**src/rtl/transmitting_pkg.sv**
```systemverilog
// Shared frame constants and state encoding for the serial transmitter and receiver.
package transmitting_pkg;

  localparam int unsigned DEFAULT_CLKS_PER_BIT = 16;
  localparam int unsigned DEFAULT_DATA_BITS    = 7;

  localparam logic START_BIT = 1'b0;
  localparam logic STOP_BIT  = 1'b1;

  // start + data + parity + stop
  localparam int unsigned FRAME_BITS = DEFAULT_DATA_BITS + 3;

  typedef enum logic [2:0] {
    ST_IDLE,
    ST_START,
    ST_DATA,
    ST_PARITY,
    ST_STOP
  } tx_state_e;

  // Counter width for a 0..n-1 range, never narrower than one bit.
  function automatic int unsigned cnt_width(input int unsigned n);
    return (n > 1) ? $clog2(n) : 1;
  endfunction

endpackage

```
**src/rtl/transmitting_bit_timer.sv**
```systemverilog
// Bit-period divider: counts 0..CLKS_PER_BIT-1 while enabled and flags the last cycle.
module transmitting_bit_timer
  import transmitting_pkg::*;
#(
  parameter int unsigned CLKS_PER_BIT = DEFAULT_CLKS_PER_BIT
) (
  input  logic clk,
  input  logic reset,
  input  logic clear,
  input  logic enable,
  output logic tick_c
);

  localparam int unsigned DIV_W = cnt_width(CLKS_PER_BIT);
  localparam logic [DIV_W-1:0] LAST = DIV_W'(CLKS_PER_BIT - 1);

  logic [DIV_W-1:0] count_q;

  // Terminal count: last cycle of the current bit period.
  assign tick_c = enable && (count_q == LAST);

  // Divider register; wraps to zero on the terminal count so it never leaves its range.
  always_ff @(posedge clk or posedge reset) begin
    if (reset) begin
      count_q <= '0;
    end else if (clear) begin
      count_q <= '0;
    end else if (enable) begin
      if (tick_c) begin
        count_q <= '0;
      end else begin
        count_q <= count_q + DIV_W'(1);
      end
    end
  end

endmodule

```
**src/rtl/transmitting.sv**
```systemverilog
// Serial transmitter: start bit, LSB-first data, parity, stop bit; each bit held one bit period.
module transmitting
  import transmitting_pkg::*;
#(
  parameter int unsigned CLKS_PER_BIT = DEFAULT_CLKS_PER_BIT,
  parameter int unsigned DATA_BITS    = DEFAULT_DATA_BITS,
  parameter int unsigned PARITY_ODD   = 0
) (
  input  logic                 clk,
  input  logic                 reset,
  input  logic                 load,
  input  logic [DATA_BITS-1:0] data_in,
  output logic                 data_out,
  output logic                 busy,
  output logic                 char_sent
);

  localparam int unsigned CNT_W = cnt_width(DATA_BITS);
  localparam logic [CNT_W-1:0] LAST_BIT = CNT_W'(DATA_BITS - 1);

  tx_state_e            state_q, state_d;
  logic [DATA_BITS-1:0] shift_q, shift_d;
  logic [CNT_W-1:0]     bit_cnt_q, bit_cnt_d;
  logic                 parity_q, parity_d;
  logic                 data_out_d;
  logic                 busy_d;
  logic                 char_sent_d;
  logic [DATA_BITS-1:0] shift_next;
  logic                 tick_c;

  transmitting_bit_timer #(
    .CLKS_PER_BIT (CLKS_PER_BIT)
  ) u_bit_timer (
    .clk    (clk),
    .reset  (reset),
    .clear  (state_q == ST_IDLE),
    .enable (state_q != ST_IDLE),
    .tick_c (tick_c)
  );

  // Data register after dropping the bit just sent.
  assign shift_next = shift_q >> 1;

  // State and output registers; line idles high and returns high immediately on reset.
  always_ff @(posedge clk or posedge reset) begin
    if (reset) begin
      state_q   <= ST_IDLE;
      shift_q   <= '0;
      bit_cnt_q <= '0;
      parity_q  <= 1'b0;
      data_out  <= STOP_BIT;
      busy      <= 1'b0;
      char_sent <= 1'b0;
    end else begin
      state_q   <= state_d;
      shift_q   <= shift_d;
      bit_cnt_q <= bit_cnt_d;
      parity_q  <= parity_d;
      data_out  <= data_out_d;
      busy      <= busy_d;
      char_sent <= char_sent_d;
    end
  end

  // Next-state logic; outputs are computed one cycle ahead so the line comes straight from a flop.
  always_comb begin
    state_d     = state_q;
    shift_d     = shift_q;
    bit_cnt_d   = bit_cnt_q;
    parity_d    = parity_q;
    data_out_d  = data_out;
    busy_d      = busy;
    char_sent_d = 1'b0;

    unique case (state_q)
      ST_IDLE: begin
        data_out_d = STOP_BIT;
        busy_d     = 1'b0;
        if (load) begin
          shift_d    = data_in;
          parity_d   = (^data_in) ^ 1'(PARITY_ODD);
          bit_cnt_d  = '0;
          state_d    = ST_START;
          data_out_d = START_BIT;
          busy_d     = 1'b1;
        end
      end

      ST_START: begin
        if (tick_c) begin
          state_d    = ST_DATA;
          bit_cnt_d  = '0;
          data_out_d = shift_q[0];
        end
      end

      ST_DATA: begin
        if (tick_c) begin
          if (bit_cnt_q == LAST_BIT) begin
            state_d    = ST_PARITY;
            data_out_d = parity_q;
          end else begin
            bit_cnt_d  = bit_cnt_q + CNT_W'(1);
            shift_d    = shift_next;
            data_out_d = shift_next[0];
          end
        end
      end

      ST_PARITY: begin
        if (tick_c) begin
          state_d    = ST_STOP;
          data_out_d = STOP_BIT;
        end
      end

      ST_STOP: begin
        if (tick_c) begin
          state_d     = ST_IDLE;
          data_out_d  = STOP_BIT;
          busy_d      = 1'b0;
          char_sent_d = 1'b1;
        end
      end

      default: begin
        state_d    = ST_IDLE;
        data_out_d = STOP_BIT;
        busy_d     = 1'b0;
      end
    endcase
  end

endmodule

```
**config.mk**
```make
export PLATFORM = asap7
export DESIGN_NAME = transmitting
export DESIGN_NICKNAME = d
export VERILOG_FILES = /design/src/rtl/transmitting_pkg.sv /design/src/rtl/transmitting_bit_timer.sv /design/src/rtl/transmitting.sv
export SDC_FILE = /design/constraint.sdc
export NUM_CORES = 1
export LEC_CHECK = 0
export BUFFER_PORTS_ARGS = -buffer_cell BUFx3_ASAP7_75t_R
export CORE_ASPECT_RATIO = 2
export CORE_MARGIN = 1
export CORE_UTILIZATION = 39
export CORNER = BC
export CTS_CLUSTER_DIAMETER = 5
export DETAILED_ROUTE_END_ITERATION = 16
export PLACE_DENSITY_LB_ADDON = 0.15
export SLEW_MARGIN = 10
export SYNTH_ARGS = -nofsm -noshare
export SYNTH_HDL_FRONTEND = slang
export SYNTH_SLANG_ARGS = --single-unit
export TNS_END_PERCENT = 1
```
**constraint.sdc**
```tcl
# times in ps, capacitances in fF
create_clock -name clk -period 260 [get_ports clk]
set_clock_uncertainty 5 [all_clocks]
set_input_delay 39 -clock clk [delete_from_list [all_inputs] [get_ports clk]]
set_output_delay 39 -clock clk [all_outputs]
set_load 3 [all_outputs]
```
==> Yosys cells after proc, flatten, opt, wreduce, memory -nomap -nowiden <==
Index checks and enable logic that the tools add are counted.
{ "classes": {"add_sub_neg": 2, "n_mul": 0, "n_div": 0, "order_cmp": 0, "n_eq_ne": 14, "shifts": 0, "muxes": 29, "bitwise": 1, "n_reduce_logical": 15} }
{ "ops": {"columns": ["operator", "count"], "rows": [
  ["3-bit 2-to-1 mux", 9],
  ["7-bit 2-to-1 mux", 3],
  ["3-bit one-hot mux with 5 select lines", 1],
  ["2-bit inequality test, second input constant", 7],
  ["7-bit one-hot mux with 2 select lines", 1],
  ["4-bit 2-to-1 mux", 3],
  ["1-bit 2-to-1 mux", 9],
  ["3-bit one-hot mux with 3 select lines", 1],
  ["7-bit parity", 1],
  ["3-bit by 2-bit == test with 1-bit output, second input constant", 2],
  ["3-bit == test, second input constant", 2],
  ["6-bit AND reduction", 1],
  ["3-bit nonzero test", 2],
  ["5-bit AND reduction", 1],
  ["4-bit by 1-bit adder with 4-bit output, second input constant", 1],
  ["4-bit == test, second input constant", 1],
  ["1-bit one-hot mux with 4 select lines", 1],
  ["2-bit AND reduction", 2],
  ["4-bit AND reduction", 1],
  ["2-bit nonzero test", 2],
  ["3-bit by 1-bit adder with 3-bit output, second input constant", 1],
  ["3-bit by 1-bit == test with 1-bit output, second input constant", 1],
  ["3-bit zero test", 1],
  ["1-bit one-hot mux with 3 select lines", 1],
  ["6 further kinds", 6]
]} }
{ "word_totals": {"ff_bits": 21, "latch_bits": 0, "ram_bits": 0, "romBits": 0, "in_bits": 10, "out_inout_bits": 3, "elab_cells": 69, "memories": 0} }

==> Logic depth before layout (Yosys ltp) <==
Gate-level depths: netlist of the first run.
{ "depth": {"ltp_word": 5, "mapped_depth": 5, "ltp_nobuf": 4} }

==> By module <==
A second synthesis of the first run with hierarchy kept.
{ "hier_totals": {"cells_unflattened": 141, "area_unflattened_um2": 19.785} }
{ "by_module_without_submodules": {"columns": ["module", "instances", "cells_per_inst", "area_each_um2", "seq_area_each_um2"], "rows": [
  ["transmitting", 1, 119, 16.490, 6.444],
  ["transmitting_bit_timer", 1, 22, 3.295, 1.516]
]} }

==> Worst setup path after synthesis of the first run <==
OpenSTA, ideal clock, no wires.
{ "synth_timing": {"path_kind": "reg-to-reg", "from": "register u_bit_timer.count_q[0]", "to": "register shift_q[0]", "setup_time_ps": 14.7, "arrival_time_ps": 173.4, "path_slack_ps": 66.9, "stages_incl_launch_ff": 6, "n_path_buf": 1, "synth_period_minus_slack_ps": 193.1, "path_cell_list": "DFFASRHQNx1 > OR4x1 > BUFx6f > OR3x2 > OAI21x1 > AO21x2"} }
{ "synth_via": {"elab_chain_len": 4} }
{ "synth_lines": {"columns": ["item", "line", "source"], "rows": [
  ["start, declared", "transmitting_bit_timer.sv:17", "logic [DIV_W-1:0] count_q;"],
  ["start signal, assigned", "transmitting_bit_timer.sv:32", "count_q <= count_q + DIV_W'(1);"],
  ["4-bit == test", "transmitting_bit_timer.sv:20", "assign tick_c = enable && (count_q == LAST);"],
  ["1-bit logical AND", "transmitting_bit_timer.sv:20", null],
  ["2-bit inequality test (no line)", null, null],
  ["4-bit AND reduction (no line)", null, null],
  ["end signal, assigned", "transmitting.sv:56", "shift_q <= shift_d;"],
  ["end, declared", "transmitting.sv:22", "logic [DATA_BITS-1:0] shift_q, shift_d;"]
]} }
Every way passes these cells.
A chain may end at the register's enable or synchronous reset.

==> Worst setup path in the final report of the first run <==
{ "layout_timing": {"from": "register u_bit_timer.count_q[0]", "to": "register shift_q[2]"} }
Same word-level chain as after synthesis.

==> results of run 1 <==
[stage by stage]
step | cell area (µm²) | hold slack [ps]
floorplan | 20.95 | 31.70
global placement | 23.59 | 35.57
detailed placement | 23.59 | 35.23
CTS | 24.04 | 5.444
global route | 24.04 | 4.747
finish | 24.04 | 5.909
[synth_stat cells, types with 2 or more instances]
| master | number |
|---|---|
| INVx1_ASAP7_75t_R | 18 |
| AO21x2_ASAP7_75t_R | 5 |
| AO31x2_ASAP7_75t_R | 2 |
| OR2x2_ASAP7_75t_R | 2 |
| NAND2x2_ASAP7_75t_R | 2 |
| OR4x1_ASAP7_75t_R | 4 |
| AND3x1_ASAP7_75t_R | 7 |
| OA21x2_ASAP7_75t_R | 9 |
| BUFx2_ASAP7_75t_R | 3 |
| OAI21x1_ASAP7_75t_R | 5 |
| OR3x2_ASAP7_75t_R | 2 |
| OA211x2_ASAP7_75t_R | 9 |
| AND2x2_ASAP7_75t_R | 5 |
| NAND2x1_ASAP7_75t_R | 6 |
| AOI21x1_ASAP7_75t_R | 3 |
| BUFx6f_ASAP7_75t_R | 3 |
| NOR2x1_ASAP7_75t_R | 5 |
| XNOR2x2_ASAP7_75t_R | 8 |
| OR5x1_ASAP7_75t_R | 3 |
| DFFASRHQNx1_ASAP7_75t_R | 21 |
| AO21x1_ASAP7_75t_R | 7 |
[power by group]
part / switching, µW / leakage (µW) / internal [µW] / total [µW]
clock: 40.0 / 0.000359 / 41.7 / 81.7
sequential: 75.1 / 0.00239 / 190 / 265
combinational: 125 / 0.00883 / 160 / 285
total: 240 / 0.0116 / 392 / 632
[cell type report]
type | count | area share
Clock buffer | 4 | 0.01880
Inverter | 19 | 0.03699
Sequential cell | 21 | 0.3311
Multi-Input combinational cell | 93 | 0.4342
Timing Repair Buffer | 14 | 0.05094
Tap cell | 74 | 0.08975
Tie cell | 21 | 0.03821
[final timing paths]
check,start,end,slack [ps],depth (start not counted)
worst min register to register,shift_q[6]$_DFFE_PP0P_,shift_q[6]$_DFFE_PP0P_,35,1
max in group asynchronous,reset,data_out$_DFFE_PP1P_,183,3
worst max-delay path,u_bit_timer.count_q[0]$_DFF_PP0_,shift_q[2]$_DFFE_PP0P_,47,4
worst max register to register,u_bit_timer.count_q[0]$_DFF_PP0_,shift_q[2]$_DFFE_PP0P_,47,4
min in group asynchronous,reset,shift_q[5]$_DFFE_PP0P_,8,2
worst min-delay path,data_in[6],shift_q[6]$_DFFE_PP0P_,6,3
[sequential cells by signal (all words and copies together), names as in the netlist]
signal / count
bit_cnt_q: 3
busy: 1
char_sent: 1
data_out: 1
parity_q: 1
shift_q: 7
state_q: 3
u_bit_timer.count_q: 4
[critical path, stage by stage, from the launching register on]
cell and delay [ps]:
DFFASRHQNx1_ASAP7_75t_R 60, OR4x1_ASAP7_75t_R 52, OR3x2_ASAP7_75t_R 39, OAI21x1_ASAP7_75t_R 26, AO21x2_ASAP7_75t_R 20
[kinds of logic after synthesis]
logic type,after synthesis,share of synthesized area
other,1,0.002179
buffers and inverters,26,0.08134
AND/OR/NAND/NOR,39,0.1859
XOR/XNOR,9,0.07190
AO/OA/AOI/OAI,45,0.2622
flip-flops,21,0.3965
[routing by layer]
layer	vias to the layer above	share of wire
M3	44	0.62
M6	0	0
M4	8	0.038
M7	-	0
M1	529	-
M2	762	0.31
M5	0	0.025
==> reports/qor_table.md, run 1 <==
| Step | Metric | Value |
|:---|:---|:---|
| outcome | Status | complete, no violations |
| drt | Post-route DRC violation count | 0 |
| drt | Length of the first detailed-routing pass in iterations | 2 |
| global routing | M3 demand-to-capacity share in global routing | 0.1423 |
| placed design | Worst slack, placed | 50.48 ps |
| power and ir drop | Power per standard cell area | 26310 nW/µm² |
| clock tree | Clock root buffer | BUFx2_ASAP7_75t_R |
| setup path | Data arrival time of the critical path | 234 ps |
| sta | Final setup margin | 46.59 ps |
| global routing | Wire length of the first global-routing pass | 615 µm |
| global routing | Largest net degree at the start of global routing | 15 |
| drt | M4 Wirelength | 14 µm |
| finish | Count of placed standard cells in the final layout, fillers left out | 246 |
| sta | Pin slew with the least headroom to its limit | 87.33 ps |
| clock tree | Maximum count of clock buffers along a single path | 2 |
| finish | Antenna cell count | 0 |
| finish | Post-synthesis to final-layout area growth | 19.75% |
| sta | Max frequency | 4.686 GHz |
| clock tree | Clock transition time at the flip-flop clock pins of the worst setup and hold paths | 29 ps |
| sta | Sum of negative setup slack | 0 ps |
| floorplan | Initial standard-cell utilization of the core | 0.4002 |
| synth | Ys async rst share | 1.000 |
| floorplan | Vertical die dimension | 12.15 µm |
| sta | Final setup vio count | 0 |
| global routing | Number of global-route vias before repair | 1334 |
| synth | Flop and latch count out of synthesis | 21 |
| clock tree | TritonCTS Buffers | 3 |
| clock tree | Source-to-sink clock delay at the later pin of the worst-skew pair | 36 ps |
| power and ir drop | Peak supply drop | 0.006918 V |
| floorplan | Overall die area | 85.91 µm² |
| synth | Mean cell area of the mapped netlist | 0.1424 µm² |
| clock tree | Cts repair resizes | 0 |
| finish | Fraction of final layout cells sized beyond drive strength 1 | 0.3895 |
| drt | Drt total wl | 365 µm |
| setup path | Type of element capturing the critical path | register |
| placed design | Post-Place Cells | 242 |
| sta | Time the worst path needs with I/O delays and setup | 213.4 ps |
| synth | Cells after synthesis | 141 |
| sta | Tightest slew margin relative to the limit | 0.7271 |
| drt | Vias per inst | 5.459 |
| clock tree | Quantity of hold-fixing buffers added after cts | 0 |
| floorplan | # IOs | 13 |
| global routing | GR Layer Usage M4 | 0.01313 |
| sta | Number of slew-limit violations in the final report | 0 |
| sta | Endpoints failing hold | 0 |
| finish | End-of-flow core utilization | 0.4792 |
| synth | Count of cell types in the netlist | 33 |
| clock tree | Clock tree from TritonCTS | built |
| finish | Top library cells by usage in the layout, fill and taps aside | DFFASRHQNx1_ASAP7_75t_R (21), TIEHIx1_ASAP7_75t_R (21), INVx1_ASAP7_75t_R (18) |
| finish | Total Nets Final | 183 |
| global routing | Combined global-route utilization of all metal layers | 0.05634 |
| sta | Post-route clock period utilization | 0.8208 |
| finish | Register area | 7.961 µm² |
| clock tree | Total setup buffers inserted after CTS | 0 |
| flow run | Max-capacitance violation count | 0 |
| drt | Remaining number of nets flagged by the antenna check after routing | 0 |
| floorplan | DIE WIDTH | 7.073 µm |
| synth | Most used flip-flop cell after synthesis | DFFASRHQNx1_ASAP7_75t_R |
| power and ir drop | Final Total Pwr | 632.4 µW |
| sta | Setup repair after global routing missed its margin | false |
| floorplan | Core area | 50.17 µm² |
| synth | Count of warnings emitted by yosys | 1 |
| clock tree | Htree depth | 1 |
| drt | Total number of vias | 1343 |
| drt | Mean routed wirelength per cell | 1.484 µm |
| setup path | Category of the worst setup path launch point | register |
| setup path | Biggest fanout along the worst timing path | 9 |
| worst hold path | Classification of the worst-slack hold path | primary input to register |
| synth | Mapped cell area | 20.08 µm² |
| synth | Top area cells in the synthesized netlist | DFFASRHQNx1_ASAP7_75t_R (40%), XNOR2x2_ASAP7_75t_R (6.4%), OA211x2_ASAP7_75t_R (5.2%), OA21x2_ASAP7_75t_R (4.6%), INVx1_ASAP7_75t_R (3.9%) |
| drt | DRT M2 WL | 113 µm |
| drt | Initial DRC Count | 35 |
| synth | Area share of the largest cell type after synthesis | 0.3965 |
| floorplan | Row Count | 37 |
| finish | FILL cells | 278 |
| placed design | Number of buffers inserted by port buffering | 12 |
| drt | Wire length on M3 | 227 µm |
| setup path | Worst endpoint required time | 280 ps |
| global routing | Global route overflow | 0 |
| global routing | Highest-utilization routing layer at the global route stage | M3 |
| synth | Cell type with the largest total area after synthesis | DFFASRHQNx1_ASAP7_75t_R |
| placed design | Gp weighted congestion | 0.5109 |
| clock tree | Sinks on Clock Net | 21 |
| synth | Sequential cell area fraction in the yosys report | 0.3965 |
| global routing | M2 track demand over resource | 0.09030 |
| setup path | Crit path kind | register to register |
| placed design | Post-DP HPWL | 303.9 µm |
| power and ir drop | Leakage power of the design | 0.01158 µW |
| finish | Area used by multi-input combinational logic | 10.44 µm² |
No activity file was read; power rests on OpenSTA's default activity.
==> run 2: changes to the inputs <==
==> constraint.sdc (replaced) <==
# times in ps, capacitances in fF
create_clock -name clk -period 200 [get_ports clk]
set_clock_uncertainty 5 [all_clocks]
set_input_delay 30 -clock clk [delete_from_list [all_inputs] [get_ports clk]]
set_output_delay 30 -clock clk [all_outputs]
set_load 3 [all_outputs]
==> reports/qor_table.md, run 2 (synthesized netlist as in run 1, its figures left out) <==
| Step | Metric | Value |
|:---|:---|:---|
| floorplan | Row Count | 37 |
| drt | Post-route DRC violation count | 0 |
| floorplan | Vertical die dimension | 12.15 µm |
| clock tree | TritonCTS Buffers | 3 |
| sta | Pin slew with the least headroom to its limit | 60.44 ps |
| flow run | Max-capacitance violation count | 0 |
| power and ir drop | Reg power frac | 0.362 |
| setup path | Crit path kind | register to register |
| clock tree | Htree depth | 1 |
| finish | Area used by multi-input combinational logic | 10.44 µm² |
| power and ir drop | Combinational share of power | 0.550 |
| finish | Largest registers in the final layout | shift_q: 7 flops, u_bit_timer.count_q: 4 flops |
| worst hold path | Classification of the worst-slack hold path | primary input to register |
| power and ir drop | Portion of total power attributed to the clock network | 0.088 |
| placed design | Gp weighted congestion | 0.5147 |
| power and ir drop | Peak supply drop | 0.01025 V |
| clock tree | Clock tree from TritonCTS | built |
| finish | Total Nets Final | 198 |
| setup path | Worst endpoint required time | 217 ps |
| power and ir drop | Switching power | 320.8 µW |
| power and ir drop | Power per standard cell area | 33600 nW/µm² |
| sta | Time the worst path needs with I/O delays and setup | 183.0 ps |
| outcome | Status | complete, no violations |
| clock tree | Clock root buffer | BUFx2_ASAP7_75t_R |
| global routing | Number of global-route vias before repair | 1423 |
| power and ir drop | Leakage power of the design | 0.01288 µW |
| finish | Largest Register | shift_q |
| placed design | Number of buffers inserted by port buffering | 12 |
| finish | End-of-flow core utilization | 0.5016 |
| drt | Mean routed wirelength per cell | 1.406 µm |
| finish | Antenna cell count | 0 |
| global routing | Largest net degree at the start of global routing | 15 |
| sta | Sum of negative setup slack | 0 ps |
| floorplan | Overall die area | 85.91 µm² |
| drt | Initial DRC Count | 26 |
| finish | Flip-flop count of the largest register after layout | 7 |
| clock tree | Sinks on Clock Net | 21 |
| sta | Max frequency | 5.465 GHz |
| finish | Top library cells by usage in the layout, fill and taps aside | BUFx3_ASAP7_75t_R (27), DFFASRHQNx1_ASAP7_75t_R (21), TIEHIx1_ASAP7_75t_R (21) |
| drt | Total number of vias | 1385 |
| floorplan | Core area | 50.17 µm² |
| drt | Length of the first detailed-routing pass in iterations | 3 |
| drt | Remaining number of nets flagged by the antenna check after routing | 0 |
| floorplan | Initial standard-cell utilization of the core | 0.4002 |
| sta | Number of slew-limit violations in the final report | 0 |
| global routing | Wire length of the first global-routing pass | 630 µm |
| clock tree | Clock transition time at the flip-flop clock pins of the worst setup and hold paths | 27 ps |
| sta | Setup repair after global routing missed its margin | false |
| sta | Endpoints failing hold | 0 |
| clock tree | Maximum count of clock buffers along a single path | 2 |
| power and ir drop | Final Total Pwr | 845.5 µW |
| finish | Leading cell type in the layout, fill and taps excluded | BUFx3_ASAP7_75t_R |
| sta | Post-route clock period utilization | 0.9149 |
| setup path | Biggest fanout along the worst timing path | 10 |
| sta | Tightest slew margin relative to the limit | 0.8111 |
| global routing | Global route overflow | 0 |
| setup path | Type of element capturing the critical path | register |
| finish | Register area | 7.961 µm² |
| clock tree | Source-to-sink clock delay at the later pin of the worst-skew pair | 35 ps |
| power and ir drop | Internal power contribution | 524.7 µW |
| setup path | Data arrival time of the critical path | 200 ps |
| finish | Fraction of final layout cells sized beyond drive strength 1 | 0.4385 |
| sta | Final setup vio count | 0 |
| finish | Post-synthesis to final-layout area growth | 25.34% |
| drt | Vias per inst | 5.307 |
| finish | FILL cells | 294 |
| floorplan | # IOs | 13 |
| floorplan | DIE WIDTH | 7.073 µm |
| global routing | Combined global-route utilization of all metal layers | 0.05671 |
| setup path | Category of the worst setup path launch point | register |
| power and ir drop | Net switching share of the total power | 0.3794 |
| placed design | Post-DP HPWL | 313.6 µm |
| drt | Drt total wl | 367 µm |
==> run 2: cell count changes in the layout (fill, tap and decap cells not counted), sizes merged <==
| cell | change |
|---|---|
| BUF | +15 |
==> run 2: final cells by class <==
cell class	instances	area share
inverter	19	0.03534
tie	21	0.03650
sequential	21	0.3163
multi-input combinational	93	0.4148
tap	74	0.08575
timing repair buffer	29	0.09965
clock buffer	4	0.01159
==> run 2: repair_timing <==
action / in CTS / in global routing
hold buffers: 2 / 0
setup buffers: 0 / 0
resized for setup: 0 / 0
endpoints found under the hold margin: 7 / 0
==> run 2: through the flow <==
step           setup WS, ps  instance area, µm²  cells  hold slack [ps]
4_1_cts               17.32               25.17    261            7.027
3_5_place_dp          20.26               24.73    255            34.80
6_report              17.01               25.17    261            7.256
5_1_grt               11.69               25.17    261            6.477
3_3_place_gp          20.93               24.73    255            34.54
2_1_floorplan         6.913               20.95    161            25.14
==> run 2: path summary, 6_finish.rpt <==
| check | start | endpoint | slack, ps | cells past startpoint |
|---|---|---|---|---|
| min | load | busy$_DFFE_PP0P_ | 7 | 2 |
| max | state_q[2]$_DFFE_PP0P_ | shift_q[5]$_DFFE_PP0P_ | 17 | 4 |
| max in group asynchronous | reset | shift_q[0]$_DFFE_PP0P_ | 136 | 4 |
| max reg2reg | state_q[2]$_DFFE_PP0P_ | shift_q[5]$_DFFE_PP0P_ | 17 | 4 |
| min reg2reg | shift_q[6]$_DFFE_PP0P_ | shift_q[6]$_DFFE_PP0P_ | 35 | 1 |
| min in group asynchronous | reset | char_sent$_DFF_PP0_ | 8 | 3 |
==> run 2: power by group through the flow <==
| stage | combinational (µW) | sequential [µW] | clock [µW] |
|---|---|---|---|
| final | 465 | 306 | 74.6 |
| after global routing | 487 | 311 | 79.3 |
| after CTS | 467 | 307 | 75.2 |
| after detailed placement | 464 | 312 | 0 |
| after global placement | 461 | 310 | 0 |
| after floorplan | 387 | 302 | 0 |
==> run 2: worst max-delay path: stages, from the launching register on <==
cell	delay, ps
DFFASRHQNx1_ASAP7_75t_R	65
AND3x1_ASAP7_75t_R	35
NAND2x2_ASAP7_75t_R	18
OA211x2_ASAP7_75t_R	35
AOI21x1_ASAP7_75t_R	9
==> run 2: per-layer routing <==
layer	part of all wire	GRT usage	wire [µm]	vias up
M7	0	0	0	-
M6	0	0	0	0
M3	0.63	0.1430	231	28
M2	0.31	0.09598	114	790
M4	0.038	0.01411	14	8
M5	0.019	0.01599	7	0
M1	-	-	-	559
==> run 3: changes to the inputs <==
==> constraint.sdc (replaced) <==
# times in ps, capacitances in fF
create_clock -name clk -period 219 [get_ports clk]
set_clock_uncertainty 5 [all_clocks]
set_input_delay 32.85 -clock clk [delete_from_list [all_inputs] [get_ports clk]]
set_output_delay 32.85 -clock clk [all_outputs]
set_load 3 [all_outputs]
==> reports/qor_table.md, run 3 (synthesized netlist as in run 1, its figures left out) <==
| Step | Metric | Value |
|:---|:---|:---|
| outcome | Status | complete, no violations |
| finish | Fraction of final layout cells sized beyond drive strength 1 | 0.4068 |
| drt | Post-route DRC violation count | 0 |
| floorplan | DIE WIDTH | 7.073 µm |
| clock tree | Sinks on Clock Net | 21 |
| power and ir drop | Combinational share of power | 0.486 |
| setup path | Worst path cell trace | OR4x1 > OR3x2 > OAI21x1 > AO21x2 |
| clock tree | Total setup buffers inserted after CTS | 0 |
| drt | M4 Wirelength | 18 µm |
| global routing | Combined global-route utilization of all metal layers | 0.05967 |
| finish | Count of placed standard cells in the final layout, fillers left out | 251 |
| finish | FILL cells | 294 |
| placed design | Gp weighted congestion | 0.5166 |
| finish | Largest Register | shift_q |
| sta | Final setup margin | 17.43 ps |
| clock tree | Clock root buffer | BUFx2_ASAP7_75t_R |
| clock tree | Clock tree from TritonCTS | built |
| sta | Tightest slew margin relative to the limit | 0.7286 |
| sta | Pin slew with the least headroom to its limit | 86.85 ps |
| power and ir drop | Power per standard cell area | 31440 nW/µm² |
| clock tree | Quantity of hold-fixing buffers added after cts | 0 |
| clock tree | Maximum count of clock buffers along a single path | 2 |
| sta | Number of slew-limit violations in the final report | 0 |
| setup path | Worst endpoint required time | 238 ps |
| power and ir drop | Internal power contribution | 481.0 µW |
| floorplan | # IOs | 13 |
| power and ir drop | Leakage power of the design | 0.01209 µW |
| finish | Post-synthesis to final-layout area growth | 21.93% |
| finish | Top library cells by usage in the layout, fill and taps aside | DFFASRHQNx1_ASAP7_75t_R (21), TIEHIx1_ASAP7_75t_R (21), BUFx3_ASAP7_75t_R (19) |
| drt | Wire length on M3 | 227 µm |
| drt | Total number of vias | 1394 |
| drt | Remaining number of nets flagged by the antenna check after routing | 0 |
| setup path | Largest delay contributor family on the critical path | simple AND/OR/NAND/NOR gates |
| global routing | Number of global-route vias before repair | 1402 |
| power and ir drop | Portion of total power attributed to the clock network | 0.125 |
| global routing | Wire length of the first global-routing pass | 653 µm |
| sta | Setup repair after global routing missed its margin | false |
| floorplan | Initial standard-cell utilization of the core | 0.4002 |
| finish | Antenna cell count | 0 |
| placed design | Number of buffers inserted by port buffering | 12 |
| drt | Highest metal layer with signal wires | M5 |
| floorplan | Overall die area | 85.91 µm² |
| drt | Drt total wl | 373 µm |
| drt | DRT M2 WL | 115 µm |
| setup path | Slowest stage delay, CP | 55 ps |
| setup path | Type of element capturing the critical path | register |
| finish | Largest registers in the final layout | shift_q: 7 flops, u_bit_timer.count_q: 4 flops |
| setup path | Crit path kind | register to register |
| finish | Flip-flop count of the largest register after layout | 7 |
| sta | Final setup vio count | 0 |
| worst hold path | Classification of the worst-slack hold path | primary input to register |
| global routing | Global route overflow | 0 |
| sta | Sum of negative setup slack | 0 ps |
| setup path | Data arrival time of the critical path | 220 ps |
| flow run | Max-capacitance violation count | 0 |
| setup path | Category of the worst setup path launch point | register |
| sta | Post-route clock period utilization | 0.9204 |
| floorplan | Vertical die dimension | 12.15 µm |
| drt | Initial DRC Count | 9 |
| drt | Vias per inst | 5.554 |
| clock tree | Htree depth | 1 |
| clock tree | TritonCTS Buffers | 3 |
| finish | Total Nets Final | 188 |
| setup path | Worst reg2reg setup slack | 17 ps |
| clock tree | Cts repair resizes | 0 |
| setup path | Cell type of the slowest stage on the worst timing path | DFFASRHQNx1_ASAP7_75t_R |
| clock tree | Source-to-sink clock delay at the later pin of the worst-skew pair | 36 ps |
| global routing | Largest net degree at the start of global routing | 14 |
| floorplan | Row Count | 37 |
| placed design | Post-Place Cells | 247 |
| placed design | Post-DP HPWL | 310.7 µm |
| clock tree | Clock transition time at the flip-flop clock pins of the worst setup and hold paths | 27 ps |
| power and ir drop | Net switching share of the total power | 0.3750 |
| power and ir drop | Reg power frac | 0.389 |
| sta | Max frequency | 4.961 GHz |
| drt | Mean routed wirelength per cell | 1.486 µm |
| power and ir drop | Peak supply drop | 0.009262 V |
| sta | Time the worst path needs with I/O delays and setup | 201.6 ps |
| setup path | Biggest fanout along the worst timing path | 8 |
| drt | Length of the first detailed-routing pass in iterations | 2 |
| placed design | Worst slack, placed | 20.94 ps |
| setup path | Bufs and invs on worst path | 0 |
| floorplan | Core area | 50.17 µm² |
| sta | Endpoints failing hold | 0 |
| power and ir drop | Switching power | 288.7 µW |
-- run 3: cell count changes in the layout (fill, tap and decap cells not counted) --
cell,delta
BUFx12_ASAP7_75t_R,+1
BUFx3_ASAP7_75t_R,-8
BUFx2_ASAP7_75t_R,-3
-- run 3: per-layer routing --
layer | vias up | global-route usage
M6 | 0 | 0
M1 | 539 | -
M2 | 791 | 0.1038
M5 | 0 | 0.02399
M4 | 9 | 0.01167
M3 | 55 | 0.1451
M7 | - | 0
-- run 3: cell type report --
class                           instances  area [µm²]  share of cell area
Clock buffer                            4      0.4520             0.01846
Multi-Input combinational cell         93       10.44              0.4264
Tie cell                               21      0.9185             0.03752
Timing Repair Buffer                   19       1.662             0.06790
Tap cell                               74       2.158             0.08815
Sequential cell                        21       7.961              0.3252
Inverter                               19      0.8894             0.03633
-- run 3: worst paths after layout --
check,startpoint,endpoint,cells past startpoint
worst max register to register,u_bit_timer.count_q[2]$_DFF_PP0_,shift_q[1]$_DFFE_PP0P_,4
max in group asynchronous,reset,u_bit_timer.count_q[0]$_DFF_PP0_,3
worst min-delay path,data_in[6],shift_q[6]$_DFFE_PP0P_,3
worst max-delay path,u_bit_timer.count_q[2]$_DFF_PP0_,shift_q[1]$_DFFE_PP0P_,4
worst min register to register,shift_q[6]$_DFFE_PP0P_,shift_q[6]$_DFFE_PP0P_,1
min in group asynchronous,reset,state_q[0]$_DFFE_PP0P_,2
-- run 3: stage by stage --
stage          utilization  total power, µW  hold slack [ps]  instance area [µm²]
2_1_floorplan            -            629.6            27.99                20.95
3_3_place_gp        0.4789            675.8            34.50                24.03
3_5_place_dp        0.4789            679.3            34.90                24.03
4_1_cts             0.4879            773.4            1.948                24.48
5_1_grt             0.4879            800.3           0.4717                24.48
6_report            0.4879            769.7            2.130                24.48
-- run 3: worst register-to-register path, stage delays in order (launching register included) --
cell	delay (ps)
DFFASRHQNx1_ASAP7_75t_R	55
OR4x1_ASAP7_75t_R	45
OR3x2_ASAP7_75t_R	38
OAI21x1_ASAP7_75t_R	27
AO21x2_ASAP7_75t_R	20
-- run 3: power by group through the flow --
| stage | Sequential, µW | Clock [µW] | Combinational [µW] |
|---|---|---|---|
| floorplan | 276 | 0 | 354 |
| global placement | 303 | 0 | 373 |
| detailed placement | 305 | 0 | 374 |
| CTS | 301 | 97.5 | 375 |
| global route | 306 | 101 | 393 |
| finish | 300 | 96.2 | 374 |
